$ cat src/rtl/mac_tile_scheduler.sv
`default_nettype none
// ============================================================================
// mac_tile_scheduler : credit-throttled tile issue controller with result FIFO
// Optional build macro: TILE_SCHED_PERF_EN (issue/stall performance counters)
// Revision: 1.0
// ============================================================================
module mac_tile_scheduler #(
    parameter int N_ARRAY     = 4,
    parameter int N_BANK      = 12,
    parameter int BANK_STRIDE = 3,
    parameter int ADDR_W      = 10,
    parameter int RD_LAT      = 1,
    parameter int RES_W       = 128,
    parameter int FIFO_DEPTH  = 8,
    parameter int CNT_W       = 16
) (
    input  logic                               clk,
    input  logic                               rst_n,
    input  logic                               start,
    input  logic [CNT_W-1:0]                   cfg_num_tiles,
    input  logic [ADDR_W-1:0]                  cfg_base_addr,
    input  logic [$clog2(N_BANK)-1:0]          cfg_base_bank,
    output logic                               busy,
    output logic                               done,
    output logic [N_BANK-1:0]                  en_bank,
    output logic [N_BANK*ADDR_W-1:0]           addr_bank,
    output logic                               arr_valid_in,
    output logic [N_ARRAY*$clog2(N_BANK)-1:0]  arr_bank_sel,
    input  logic                               red_valid,
    input  logic [RES_W-1:0]                   red_data,
    output logic                               res_valid,
    input  logic                               res_ready,
    output logic [RES_W-1:0]                   res_data,
    output logic                               err_overflow
`ifdef TILE_SCHED_PERF_EN
    ,
    output logic [31:0]                        perf_issue_cnt,
    output logic [31:0]                        perf_stall_cnt
`endif
);

    localparam int c_bsel_w = $clog2(N_BANK);
    localparam int c_ptr_w  = $clog2(FIFO_DEPTH);
    localparam int c_cnt_w  = c_ptr_w + 1;

    localparam logic [c_bsel_w:0]   c_nbank     = (c_bsel_w+1)'(N_BANK);
    localparam logic [c_bsel_w-1:0] c_last_bank = c_bsel_w'(N_BANK - 1);
    localparam logic [c_cnt_w:0]    c_depth     = (c_cnt_w+1)'(FIFO_DEPTH);
    localparam logic [c_cnt_w-1:0]  c_full_cnt  = c_cnt_w'(FIFO_DEPTH);

    localparam logic [1:0] c_st_idle  = 2'd0;
    localparam logic [1:0] c_st_issue = 2'd1;
    localparam logic [1:0] c_st_drain = 2'd2;
    localparam logic [1:0] c_st_done  = 2'd3;

    if (N_ARRAY * BANK_STRIDE > N_BANK) begin : g_err_banks
        $error("mac_tile_scheduler: N_ARRAY*BANK_STRIDE exceeds N_BANK");
    end
    if ((FIFO_DEPTH & (FIFO_DEPTH - 1)) != 0) begin : g_err_depth
        $error("mac_tile_scheduler: FIFO_DEPTH must be a power of 2");
    end
    if (RD_LAT < 1) begin : g_err_lat
        $error("mac_tile_scheduler: RD_LAT must be at least 1");
    end

    logic [1:0]                  r_state;
    logic [CNT_W-1:0]            r_num_tiles;
    logic [CNT_W-1:0]            r_tile_idx;
    logic [ADDR_W-1:0]           r_cur_addr;
    logic [c_bsel_w-1:0]         r_bank0;
    logic [c_cnt_w-1:0]          r_inflight;
    logic [c_cnt_w-1:0]          r_fifo_count;
    logic [c_ptr_w-1:0]          r_wr_ptr;
    logic [c_ptr_w-1:0]          r_rd_ptr;
    logic [RES_W-1:0]            r_mem [FIFO_DEPTH];
    logic [RD_LAT-1:0]           r_vld_pipe;
    logic [N_ARRAY*c_bsel_w-1:0] r_sel_pipe [RD_LAT];

    logic                        w_accept;
    logic                        w_issue;
    logic                        w_last;
    logic                        w_retire;
    logic                        w_full;
    logic                        w_push;
    logic                        w_pop;
    logic [c_cnt_w:0]            w_credit_sum;
    logic [c_bsel_w:0]           w_bb_ext;
    logic [c_bsel_w-1:0]         w_base_bank;
    logic [N_ARRAY*c_bsel_w-1:0] w_sel_flat;

    assign w_accept = (r_state == c_st_idle) && start;

    // A push lands on the same edge that retires its inflight credit, so
    // inflight + fifo_count already covers every outstanding result.
    assign w_credit_sum = {1'b0, r_inflight} + {1'b0, r_fifo_count};
    assign w_issue      = (r_state == c_st_issue) && (w_credit_sum < c_depth);
    assign w_last       = ((r_tile_idx + 1'b1) == r_num_tiles);
    assign w_retire     = red_valid && (r_inflight != '0);

    assign w_bb_ext    = {1'b0, cfg_base_bank};
    assign w_base_bank = (w_bb_ext >= c_nbank) ? c_bsel_w'(w_bb_ext - c_nbank)
                                               : cfg_base_bank;

    for (genvar gi = 0; gi < N_ARRAY; gi++) begin : g_arr
        localparam logic [c_bsel_w:0] c_off = (c_bsel_w+1)'(BANK_STRIDE * gi);
        logic [c_bsel_w:0] w_sum;
        assign w_sum = {1'b0, r_bank0} + c_off;
        assign w_sel_flat[gi*c_bsel_w +: c_bsel_w] =
            (w_sum >= c_nbank) ? c_bsel_w'(w_sum - c_nbank) : w_sum[c_bsel_w-1:0];
    end

    for (genvar gb = 0; gb < N_BANK; gb++) begin : g_bank
        logic w_hit;
        always_comb begin
            w_hit = 1'b0;
            for (int i = 0; i < N_ARRAY; i++) begin
                if (w_sel_flat[i*c_bsel_w +: c_bsel_w] == c_bsel_w'(gb)) begin
                    w_hit = 1'b1;
                end
            end
        end
        assign en_bank[gb]                   = w_issue && w_hit;
        assign addr_bank[gb*ADDR_W +: ADDR_W] = en_bank[gb] ? r_cur_addr : '0;
    end

    always_ff @(posedge clk or negedge rst_n) begin
        if (!rst_n) begin
            r_state     <= c_st_idle;
            busy        <= 1'b0;
            done        <= 1'b0;
            r_num_tiles <= '0;
            r_tile_idx  <= '0;
            r_cur_addr  <= '0;
            r_bank0     <= '0;
        end else begin
            done <= 1'b0;
            case (r_state)
                c_st_idle: begin
                    if (w_accept) begin
                        busy        <= 1'b1;
                        r_num_tiles <= cfg_num_tiles;
                        r_tile_idx  <= '0;
                        r_cur_addr  <= cfg_base_addr;
                        r_bank0     <= w_base_bank;
                        r_state     <= (cfg_num_tiles == '0) ? c_st_done : c_st_issue;
                    end
                end
                c_st_issue: begin
                    if (w_issue) begin
                        r_tile_idx <= r_tile_idx + 1'b1;
                        r_cur_addr <= r_cur_addr + 1'b1;
                        r_bank0    <= (r_bank0 == c_last_bank) ? '0 : r_bank0 + 1'b1;
                        if (w_last) begin
                            r_state <= c_st_drain;
                        end
                    end
                end
                c_st_drain: begin
                    if (r_inflight == '0) begin
                        r_state <= c_st_done;
                    end
                end
                default: begin
                    done    <= 1'b1;
                    busy    <= 1'b0;
                    r_state <= c_st_idle;
                end
            endcase
        end
    end

    always_ff @(posedge clk or negedge rst_n) begin
        if (!rst_n) begin
            r_inflight <= '0;
        end else if (w_issue && !w_retire) begin
            r_inflight <= r_inflight + 1'b1;
        end else if (!w_issue && w_retire) begin
            r_inflight <= r_inflight - 1'b1;
        end
    end

    // Bank-select stages only load on valid so the output holds between tiles.
    always_ff @(posedge clk or negedge rst_n) begin
        if (!rst_n) begin
            r_vld_pipe <= '0;
            for (int k = 0; k < RD_LAT; k++) begin
                r_sel_pipe[k] <= '0;
            end
        end else begin
            r_vld_pipe[0] <= w_issue;
            if (w_issue) begin
                r_sel_pipe[0] <= w_sel_flat;
            end
            for (int k = 1; k < RD_LAT; k++) begin
                r_vld_pipe[k] <= r_vld_pipe[k-1];
                if (r_vld_pipe[k-1]) begin
                    r_sel_pipe[k] <= r_sel_pipe[k-1];
                end
            end
        end
    end

    assign arr_valid_in = r_vld_pipe[RD_LAT-1];
    assign arr_bank_sel = r_sel_pipe[RD_LAT-1];

    assign w_full    = (r_fifo_count == c_full_cnt);
    assign res_valid = (r_fifo_count != '0);
    assign w_pop     = res_valid && res_ready;
    assign w_push    = red_valid && (!w_full || w_pop);
    assign res_data  = res_valid ? r_mem[r_rd_ptr] : '0;

    always_ff @(posedge clk or negedge rst_n) begin
        if (!rst_n) begin
            r_wr_ptr     <= '0;
            r_rd_ptr     <= '0;
            r_fifo_count <= '0;
            err_overflow <= 1'b0;
        end else begin
            if (w_push) begin
                r_wr_ptr <= r_wr_ptr + 1'b1;
            end
            if (w_pop) begin
                r_rd_ptr <= r_rd_ptr + 1'b1;
            end
            if (w_push && !w_pop) begin
                r_fifo_count <= r_fifo_count + 1'b1;
            end else if (!w_push && w_pop) begin
                r_fifo_count <= r_fifo_count - 1'b1;
            end
            if (red_valid && w_full && !w_pop) begin
                err_overflow <= 1'b1;
            end
        end
    end

    always_ff @(posedge clk) begin
        if (w_push) begin
            r_mem[r_wr_ptr] <= red_data;
        end
    end

`ifdef TILE_SCHED_PERF_EN
    always_ff @(posedge clk or negedge rst_n) begin
        if (!rst_n) begin
            perf_issue_cnt <= '0;
            perf_stall_cnt <= '0;
        end else if (w_accept) begin
            perf_issue_cnt <= '0;
            perf_stall_cnt <= '0;
        end else begin
            if (w_issue && (perf_issue_cnt != '1)) begin
                perf_issue_cnt <= perf_issue_cnt + 32'd1;
            end
            if ((r_state == c_st_issue) && !w_issue && (perf_stall_cnt != '1)) begin
                perf_stall_cnt <= perf_stall_cnt + 32'd1;
            end
        end
    end
`endif

endmodule
`default_nettype wire

$ cat config.mk
export PLATFORM = asap7
export DESIGN_NAME = mac_tile_scheduler
export DESIGN_NICKNAME = d
export VERILOG_FILES = /design/src/rtl/mac_tile_scheduler.sv
export SDC_FILE = /design/constraint.sdc
export NUM_CORES = 1
export LEC_CHECK = 0
export ABC_AREA = 1
export ABC_CLOCK_PERIOD_IN_PS = 610
export BUFFER_PORTS_ARGS = -buffer_cell BUFx2_ASAP7_75t_R
export CORE_AREA = 1.2 1.2 33 41.1
export CORNER = TC
export DETAILED_ROUTE_END_ITERATION = 6
export DIE_AREA = 0 0 34.2 42.3
export PLACE_DENSITY = 0.81
export REMOVE_ABC_BUFFERS = 1
export SLEW_MARGIN = 25
export SYNTH_ARGS = -nofsm -noshare
export SYNTH_HDL_FRONTEND = slang
export SYNTH_SLANG_ARGS = --single-unit
$ cat constraint.sdc
# times in ps, capacitances in fF
create_clock -name clk -period 610 [get_ports clk]
set_clock_uncertainty 5 [all_clocks]
set_input_delay 122 -clock clk [delete_from_list [all_inputs] [get_ports clk]]
set_output_delay 122 -clock clk [all_outputs]
set_load 10 [all_outputs]
==> results of run 1 <==
where the power goes:
part	switching (mW)	total (mW)	internal [mW]
registers	0.773	4.92	4.14
logic	3.97	7.02	3.05
clock network	0.740	1.51	0.773
total	5.48	13.4	7.96
state kept, by name (all words and copies together) (netlist names):
name	cells
r_bank0	4
r_inflight	4
r_num_tiles	16
arr_bank_sel	14
r_cur_addr	10
r_mem	1024
r_tile_idx	16
arr_valid_in	1
r_fifo_count	4
err_overflow	1
r_rd_ptr	3
r_wr_ptr	3
r_state	2
busy	1
done	1
cell usage after synthesis, drive strengths merged:
master        n  area (µm²)
AO22          6       0.787
NOR3         14        2.38
DFFHQN     1024         299
AO221         1       0.146
NAND2        42        4.02
OA22          2       0.292
AND3         28        2.45
OAI21        20        2.33
AND2         47        4.11
OA211        46        5.37
NAND3         6       0.962
AOI22         3       0.437
FA            2       0.408
OR3          51        4.48
AO32         12        1.40
MAJ           3       0.394
OAI22         7        1.02
XOR2         26        4.20
OR5           1       0.117
AOI21        24        2.80
XNOR2         6       0.991
INV         366        16.1
AND4          1       0.102
AOI221      256        52.3
AO21       1588         146
NOR2       1122        98.6
BUF         531        52.7
TIEHI         1      0.0437
OA21        181        18.5
OR4           4       0.408
DFFASRHQN    80        30.3
stage by stage:
step,instance area [µm²],instances,hold slack (ps)
after global routing,789,6058,1.41
after floorplan,703,5049,48.6
after global placement,757,5930,50.9
final,789,6058,12.8
after detailed placement,757,5930,51.4
after CTS,782,6036,18.4
area by class of cell:
cell class | count | area share
tie cells | 80 | 0.00443
clock buffers | 90 | 0.0284
flip-flops and latches | 1104 | 0.417
clock inverters | 12 | 0.00199
repair buffers | 538 | 0.0643
well taps | 368 | 0.0136
repair inverters | 1 | 0.0000739
multi-input cells | 3499 | 0.450
inverters | 366 | 0.0208
repair_timing:
| item | 4_1_cts | 5_1_grt |
|---|---|---|
| pin swaps | 1 | 14 |
| endpoints found under the setup margin | 138 | 117 |
| setup buffers | 4 | 9 |
| cloned | 0 | 4 |
| gates resized for setup | 50 | 65 |
routing by layer:
metal	wire [µm]	part of all wire	vias up	global-route usage
M1	-	-	18700	-
M2	5960	0.37	26800	0.300
M3	7660	0.48	2993	0.260
M4	1910	0.12	248	0.0332
M5	368	0.023	2	0.0209
M6	0	0	0	0
M7	0	0	-	0
worst max-delay path by stage:
| stage | startpoint | end | slack [ps] | depth (start not counted) |
|---|---|---|---|---|
| 3_5_place_dp | r_state[1] | addr_bank[23] | 75 | 12 |
| 3_3_place_gp | r_state[1] | addr_bank[53] | 79 | 12 |
| 5_1_grt | r_rd_ptr[0] | res_data[18] | -20 | 8 |
| 6_report | r_rd_ptr[0] | res_data[51] | -1 | 8 |
| 4_1_cts | r_rd_ptr[0] | res_data[86] | 0.7 | 8 |
| 2_1_floorplan | r_rd_ptr[0] | res_data[0] | -3059 | 6 |
logic make-up after synthesis:
group           synth area share
xor+xnor                 0.00690
other cells            0.0000581
buf+inv                   0.0915
fa+ha+maj                0.00107
simple gates               0.156
flops                      0.437
compound gates             0.307
==> results.json, run 1 <==
{
  "drt_pass1_iterations": 4,
  "insertion_delay_ps": 110,
  "end_kind": "output pin",
  "crit_slowest_cell": "DFFASRHQNx1",
  "fmax_mhz": 1640,
  "vias": 48700,
  "portBuffers": 443,
  "place_congestion": 0.550,
  "period_share": 1.00,
  "die_area_um2": 1450,
  "finalHoldViolations": 0,
  "grt_pass1_wl_um": 24100,
  "ys_seq_elements": 1104,
  "worst_slew_pin_slew_ps": 348,
  "critPathKind": "reg2out",
  "ys_seq_area_frac": 0.437,
  "r2r_cells": 9,
  "rows": 147,
  "clock_path_buffers": 3,
  "dpl_worst_slack_ps": 75.1,
  "worst-path-buf-inv": 5,
  "routed_via_density": 8.05,
  "cp.required_ps": 483,
  "multi_input_area_um2": 355,
  "insertedDiodeCount": 0,
  "cts-root-buf": "BUFx8",
  "synth_area_um2": 753,
  "synthDistinctLibCells": 44,
  "leakagePower_nw": 616,
  "grt_pass1_vias": 44400,
  "clock-sinks": 1104,
  "drive_above_1_share": 0.256,
  "timing.rr.start": "r_fifo_count[1]",
  "fin_crit_ps": 611,
  "setup_viol": 4,
  "drt_iter0_markers": 979,
  "gr-total-overflow": 0,
  "postLayoutCoreUtil": 0.626,
  "core-area_um2": 1260,
  "die_w_um": 34.2,
  "num_io_pins": 444,
  "holdCritPathClass": "in2async",
  "cp.arrival_ps": 484,
  "final_common_cell": "NOR2x1",
  "drv_slew": 22,
  "power_mw": 13.4,
  "final.setup.tns_ps": -3.73,
  "crit_chain": "INVx4, BUFx12f, BUFx24, BUFx24, OR3x1, OA211x2, AOI221x1, BUFx3",
  "grtUsageTotal": 0.126,
  "max_stage_delay_ps": 75,
  "cts_tree": "done",
  "cp_top_family": "buffers and inverters",
  "yosysWarnings": 1,
  "drc": 0,
  "status": "complete, but fails checks",
  "hold_buffers": 0,
  "start_kind": "flip-flop",
  "path_clk_slew_ps": 20,
  "drv_cap": 0,
  "cp_max_fo": 77,
  "mostFrequentLayoutCells": "1,112 x NOR2x1, 1,107 x AO21x1, 1,024 x DFFHQNx1, 481 x AO21x2, 386 x BUFx2",
  "failed_checks": "slew limit, setup timing",
  "syn-instance-count": 5501,
  "cts_inserted_buffers": 55,
  "max_slew_margin": -0.0880,
  "syn2layout_area_growth_pct": 4.90,
  "r2r_end": "r_mem[2][31]",
  "drtAntennaViolNets": 0,
  "num-fill-cells": 6136,
  "hpwl_um": 9250,
  "pwr_density_cell_nw_per_um2": 17000,
  "setup_ws_ps": -1.36,
  "start_util": 0.597,
  "die_h_um": 42.3,
  "grt_max_degree": 179,
  "postSynthAreaPerCell_um2": 0.137,
  "regArea_um2": 329,
  "h-tree-depth": 2,
  "wl_per_cell_um": 2.62,
  "peakVddDrop_v": 0.00766,
  "reg2reg_slack_ps": 112,
  "drt_wl_total_um": 15900,
  "cp_common_cell": "BUFx24",
  "nets": 5810
}
Power figures use the tool's default switching activity.
==> run 2: changes to the inputs <==
Settings changed: ABC_AREA 1 to unset, CORE_AREA 1.2 1.2 33 41.1 to 1.2 1.2 33.1 41.2, DIE_AREA 0 0 34.2 42.3 to 0 0 34.3 42.4.
==> run 2 against run 1 <==
  * The flow finishes with violations (setup timing)
  * Synthesized cell count rose by 11%
  * Worst setup slack got worse by 23 ps
  * Flip-flop and latch count did not move
  * Critical path type unchanged
  * Critical endpoint is now res_data[12]
  * Largest cell class unchanged
  * Largest power group unchanged
==> results.json, run 2 <==
{
  "hpwl_um": 9250,
  "synth_top_cell_by_area": "DFFHQNx1",
  "num-fill-cells": 6472,
  "h-tree-depth": 2,
  "synthFlopType": "DFFHQNx1",
  "final_common_cell": "DFFHQNx1",
  "max_stage_delay_ps": 69,
  "worst_slew_pin_slew_ps": 288,
  "clock_path_buffers": 3,
  "setup_ws_ps": -24.3,
  "drt_wl_total_um": 15600,
  "stdcell_count": 6641,
  "rsz0062_at_grt": "yes",
  "drt_iter0_markers": 1346,
  "dpl.cell_count": 6505,
  "path_clk_slew_ps": 18,
  "peakVddDrop_v": 0.00687,
  "crit_slowest_cell": "DFFASRHQNx1",
  "hold_buffers": 0,
  "pwr_density_cell_nw_per_um2": 17100,
  "core-area_um2": 1260,
  "status": "complete, but fails checks",
  "cts-root-buf": "BUFx8",
  "routed_via_density": 7.64,
  "synth_area_um2": 755,
  "synth_top_area_share": 0.396,
  "clock-sinks": 1104,
  "fin_crit_ps": 634,
  "drt_pass1_iterations": 4,
  "max_slew_margin": 0.101,
  "crit_chain": "BUFx3, BUFx24, NAND2x1, OA211x2, OR3x1, AND3x1, BUFx2",
  "ys_seq_elements": 1104,
  "cp_max_fo": 130,
  "reg2reg_slack_ps": 134,
  "cts_tree": "done",
  "wl_per_cell_um": 2.35,
  "ys_seq_area_frac": 0.436,
  "drc": 0,
  "cp.required_ps": 483,
  "vias": 50700,
  "rows": 147,
  "mostFrequentLayoutCells": "1,024 x DFFHQNx1, 951 x AO21x1, 821 x NOR2x1, 659 x NAND2x1, 580 x INVx1",
  "place_congestion": 0.550,
  "syn2layout_area_growth_pct": 6.81,
  "critPathKind": "reg2out",
  "largest_reg_flops": 1024,
  "holdCritPathClass": "in2reg",
  "yosysWarnings": 1,
  "start_kind": "flip-flop",
  "drtAntennaViolNets": 0,
  "cts_inserted_buffers": 56,
  "postLayoutCoreUtil": 0.639,
  "fmax_mhz": 1580,
  "finalHoldViolations": 0,
  "drv_slew": 0,
  "grt_pass1_vias": 45100,
  "insertion_delay_ps": 110,
  "cp.arrival_ps": 507,
  "grtUsageTotal": 0.122,
  "die_h_um": 42.4,
  "top_regs": "r_mem: 1024 flops, r_num_tiles: 16 flops, r_tile_idx: 16 flops",
  "setup_viol": 20,
  "grt_pass1_wl_um": 23500,
  "die_w_um": 34.3,
  "leakagePower_nw": 656,
  "portBuffers": 443,
  "grt_max_degree": 224,
  "regMostFlops": "r_mem",
  "postSynthAreaPerCell_um2": 0.124,
  "dpl_worst_slack_ps": 87.3,
  "failed_checks": "setup timing",
  "syn-instance-count": 6086,
  "drv_cap": 0,
  "gr-total-overflow": 0,
  "insertedDiodeCount": 0,
  "drive_above_1_share": 0.248,
  "synth_area_leaders": "DFFHQNx1 40%, AO21x1 11%, NOR2x1 9.5%",
  "nets": 6393,
  "synth_most_common_cell": "DFFHQNx1",
  "num_io_pins": 444,
  "end_kind": "output pin",
  "start_util": 0.598,
  "die_area_um2": 1450,
  "synth.top_cells.by_count": "1,024 x DFFHQNx1, 952 x AO21x1, 821 x NOR2x1, 662 x NAND2x1, 583 x INVx1",
  "synth-async-reset-ratio": 0.0725,
  "period_share": 1.04,
  "synthDistinctLibCells": 41
}
-- run 2: stage by stage --
stage | hold WS (ps) | power, mW | cell area (µm²) | TNS [ps]
finish | 29.7 | 13.8 | 806 | -244
detailed placement | 52.8 | 12.1 | 773 | 0
global placement | 50.7 | 12.1 | 773 | 0
floorplan | 48.8 | 10.9 | 716 | -944619
CTS | 18.0 | 13.6 | 798 | 0
global route | 18.6 | 14.2 | 806 | -251
-- run 2: critical path: cells and delay by family (launching register included) --
| kind | cells | cell delay (ps) |
|---|---|---|
| flops | 1 | 69 |
| buf+inv | 3 | 112 |
| simple gates | 3 | 91 |
| compound gates | 1 | 34 |
-- run 2: path summary, 6_finish.rpt --
kind                                        start               to  depth (start not counted)
worst max-delay path                  r_rd_ptr[0]     res_data[12]                          7
worst min-delay path            cfg_num_tiles[10]  r_num_tiles[10]                          2
worst max register to register    r_fifo_count[0]     r_mem[0][53]                          9
worst min register to register       err_overflow     err_overflow                          1
max in group asynchronous                   rst_n    r_cur_addr[2]                          2
min in group asynchronous                   rst_n             done                          1
-- run 2: cell type report --
class	instances	area, µm²	area share
Clock buffer	88	21.4	0.0265
Clock inverter	15	2.11	0.00262
Inverter	583	25.6	0.0318
Multi-Input combinational cell	3829	359	0.445
Sequential cell	1104	329	0.408
Tap cell	368	10.7	0.0133
Tie cell	80	3.50	0.00434
Timing Repair Buffer	574	55.0	0.0682
-- run 2: routing by layer --
| layer | routed length, µm | up-vias | track usage |
|---|---|---|---|
| M1 | - | 20100 | - |
| M2 | 5760 | 27400 | 0.288 |
| M3 | 7490 | 2955 | 0.249 |
| M4 | 2020 | 270 | 0.0368 |
| M5 | 344 | 4 | 0.0192 |
| M6 | 8 | 0 | 0 |
| M7 | 0 | - | 0 |
-- run 2: cell families after synthesis --
group | Yosys count | synth area share
other cells | 1 | 0.0000579
fa+ha+maj | 4 | 0.000889
flops | 1104 | 0.436
compound gates | 1680 | 0.221
simple gates | 2106 | 0.245
buf+inv | 1152 | 0.0891
xor+xnor | 39 | 0.00834
-- run 2: what timing repair did --
item | in CTS | in global routing
setup endpoints to repair | 136 | 119
gates resized for setup | 6 | 106
pin swaps | 0 | 73
setup buffers | 7 | 10
cloned | 0 | 12
-- run 2: report_power, final --
| group | internal [mW] | total (mW) | switching, mW |
|---|---|---|---|
| Clock | 0.739 | 1.48 | 0.739 |
| Combinational | 3.44 | 7.41 | 3.97 |
| Sequential | 4.09 | 4.90 | 0.808 |
| Total | 8.27 | 13.8 | 5.52 |
==> run 3: changes to the inputs <==
Settings changed: SETUP_SLACK_MARGIN set to 50.0.
==> run 3 against run 2 <==
  * The run now ends clean
  * Combinational power grew 8.6%
  * Maximum frequency grew 9.8%
  * Critical endpoint is now res_data[61]
  * Flip-flop and latch count is the same
  * Via count grew 2.6%
  * Largest power group unchanged
  * Global-route usage grew 0.25 points
  * Count of clock-buffer cells in the layout is the same
  * Cell count grew 1.1%
  * Sequential share of layout area shrank 1.3 points
  * Die area is the same
  * Non-clock buffer count grew 73
==> results.json, run 3 (synthesized netlist as in run 2, its figures left out) <==
{
  "status": "completed",
  "h-tree-depth": 2,
  "leakagePower_nw": 697,
  "period_share": 0.947,
  "peakVddDrop_v": 0.00716,
  "postLayoutCoreUtil": 0.660,
  "routed_via_density": 7.75,
  "die_h_um": 42.4,
  "die_area_um2": 1450,
  "clock-sinks": 1104,
  "grt_pass1_wl_um": 23900,
  "place_area_um2": 773,
  "gr-total-overflow": 0,
  "die_w_um": 34.3,
  "power_mw": 14.5,
  "switching_share": 0.399,
  "grt_pass1_vias": 45500,
  "place_congestion": 0.550,
  "end_kind": "output pin",
  "clock_path_buffers": 3,
  "cp.arrival_ps": 451,
  "insertedDiodeCount": 0,
  "fin_crit_ps": 578,
  "seqPwrFrac": 0.341,
  "portBuffers": 443,
  "start_util": 0.598,
  "final_area_um2": 833,
  "final_common_cell": "DFFHQNx1",
  "worst_slew_pin_slew_ps": 273,
  "drt_wl_total_um": 16700,
  "hpwl_um": 9250,
  "drt_pass1_iterations": 4,
  "drv_cap": 0,
  "mostFrequentLayoutCells": "1,024 x DFFHQNx1, 951 x AO21x1, 816 x NOR2x1, 578 x INVx1, 567 x NAND2x1",
  "grt_max_degree": 173,
  "rsz0062_at_grt": "yes",
  "cp_max_fo": 33,
  "rows": 147,
  "max_slew_margin": 0.147,
  "syn2layout_area_growth_pct": 10.3,
  "top_regs": "r_mem: 1024 flops, r_num_tiles: 16 flops, r_tile_idx: 16 flops",
  "drc": 0,
  "vias": 52000,
  "clkPwrFrac": 0.103,
  "grtUsageTotal": 0.124,
  "regMostFlops": "r_mem",
  "cts_tree": "done",
  "cp.required_ps": 483,
  "power.switching_mw": 5.76,
  "cts-root-buf": "BUFx8",
  "fmax_mhz": 1730,
  "holdCritPathClass": "in2reg",
  "drive_above_1_share": 0.274,
  "num_io_pins": 444,
  "intPower_mw": 8.69,
  "wl_per_cell_um": 2.48,
  "path_clk_slew_ps": 21,
  "critPathKind": "reg2out",
  "core-area_um2": 1260,
  "drv_slew": 0,
  "setup_viol": 0,
  "pwr_density_cell_nw_per_um2": 17400,
  "nets": 6468,
  "largest_reg_flops": 1024,
  "start_kind": "flip-flop",
  "p_comb_frac": 0.557,
  "drt_iter0_markers": 1278,
  "insertion_delay_ps": 111,
  "finalHoldViolations": 0,
  "cts_inserted_buffers": 56,
  "drtAntennaViolNets": 0
}
## run 3: cell count changes in the layout (fill, tap and decap cells not counted), moves of 33 or more
cell / previous run / this run
BUFx3: 73 / 168
NAND2x1: 659 / 567
NAND2x2: 3 / 95
BUFx6f: 49 / 82
BUFx2: 418 / 286
## run 3: layout make-up
cell class | instances | area, µm²
fill | 6267 | 430
multi-input combinational | 3830 | 365
sequential | 1104 | 329
timing repair buffer | 647 | 75.1
inverter | 583 | 26.0
clock buffer | 88 | 21.4
tap | 368 | 10.7
tie | 80 | 3.50
clock inverter | 15 | 2.11
timing repair inverter | 1 | 0.117
## run 3: repair_timing
action                                  in CTS  in global routing
hold buffers                                 0                  0
endpoints found under the setup margin     260                207
gates resized for setup                    152                411
cloned                                       5                 50
pin swaps                                   83                114
setup buffers                               21                 29
hold endpoints to repair                     0                  0
## run 3: per-stage QoR
stage | setup TNS [ps] | setup slack (ps) | instances | hold slack [ps]
detailed placement | 0 | 87.3 | 6505 | 52.8
floorplan | -944619 | -3266 | 5596 | 48.8
global route | 0 | 33.0 | 6716 | 18.4
global placement | 0 | 110 | 6505 | 50.7
finish | 0 | 32.1 | 6716 | 28.0
CTS | 0 | 36.9 | 6634 | 18.0
## run 3: worst paths after layout
| path | cells past startpoint | endpoint | from | slack, ps |
|---|---|---|---|---|
| worst max-delay path | 7 | res_data[61] | r_rd_ptr[0] | 32 |
| worst min-delay path | 2 | r_num_tiles[10] | cfg_num_tiles[10] | 28 |
| worst max register to register | 9 | r_mem[0][25] | r_fifo_count[1] | 124 |
| worst min register to register | 1 | err_overflow | err_overflow | 52 |
| max in group asynchronous | 2 | r_cur_addr[2] | rst_n | 424 |
| min in group asynchronous | 1 | done | rst_n | 33 |
## run 3: worst max-delay path, stage by stage, from the launching register on
cell and delay [ps]:
DFFASRHQNx1 71, BUFx6f 29, BUFx6f 21, BUFx24 27, OA211x2 59, OR3x1 30, AND3x1 18, BUFx3 29
## run 3: routing by layer
layer | wire, µm | GRT usage | vias up
M5 | 378 | 0.0197 | 2
M6 | 6 | 0 | 0
M4 | 2230 | 0.0361 | 329
M1 | - | - | 20200
M3 | 8040 | 0.255 | 3402
M2 | 6010 | 0.293 | 28100
M7 | 0 | 0 | -
## run 3: power groups by stage
stage / Sequential [mW] / Combinational [mW] / Clock, mW
after floorplan: 5.01 / 5.90 / 0
after global placement: 4.97 / 7.09 / 0
after detailed placement: 4.99 / 7.14 / 0
after CTS: 4.90 / 7.37 / 1.49
after global routing: 4.98 / 8.34 / 1.55
final: 4.92 / 8.05 / 1.48
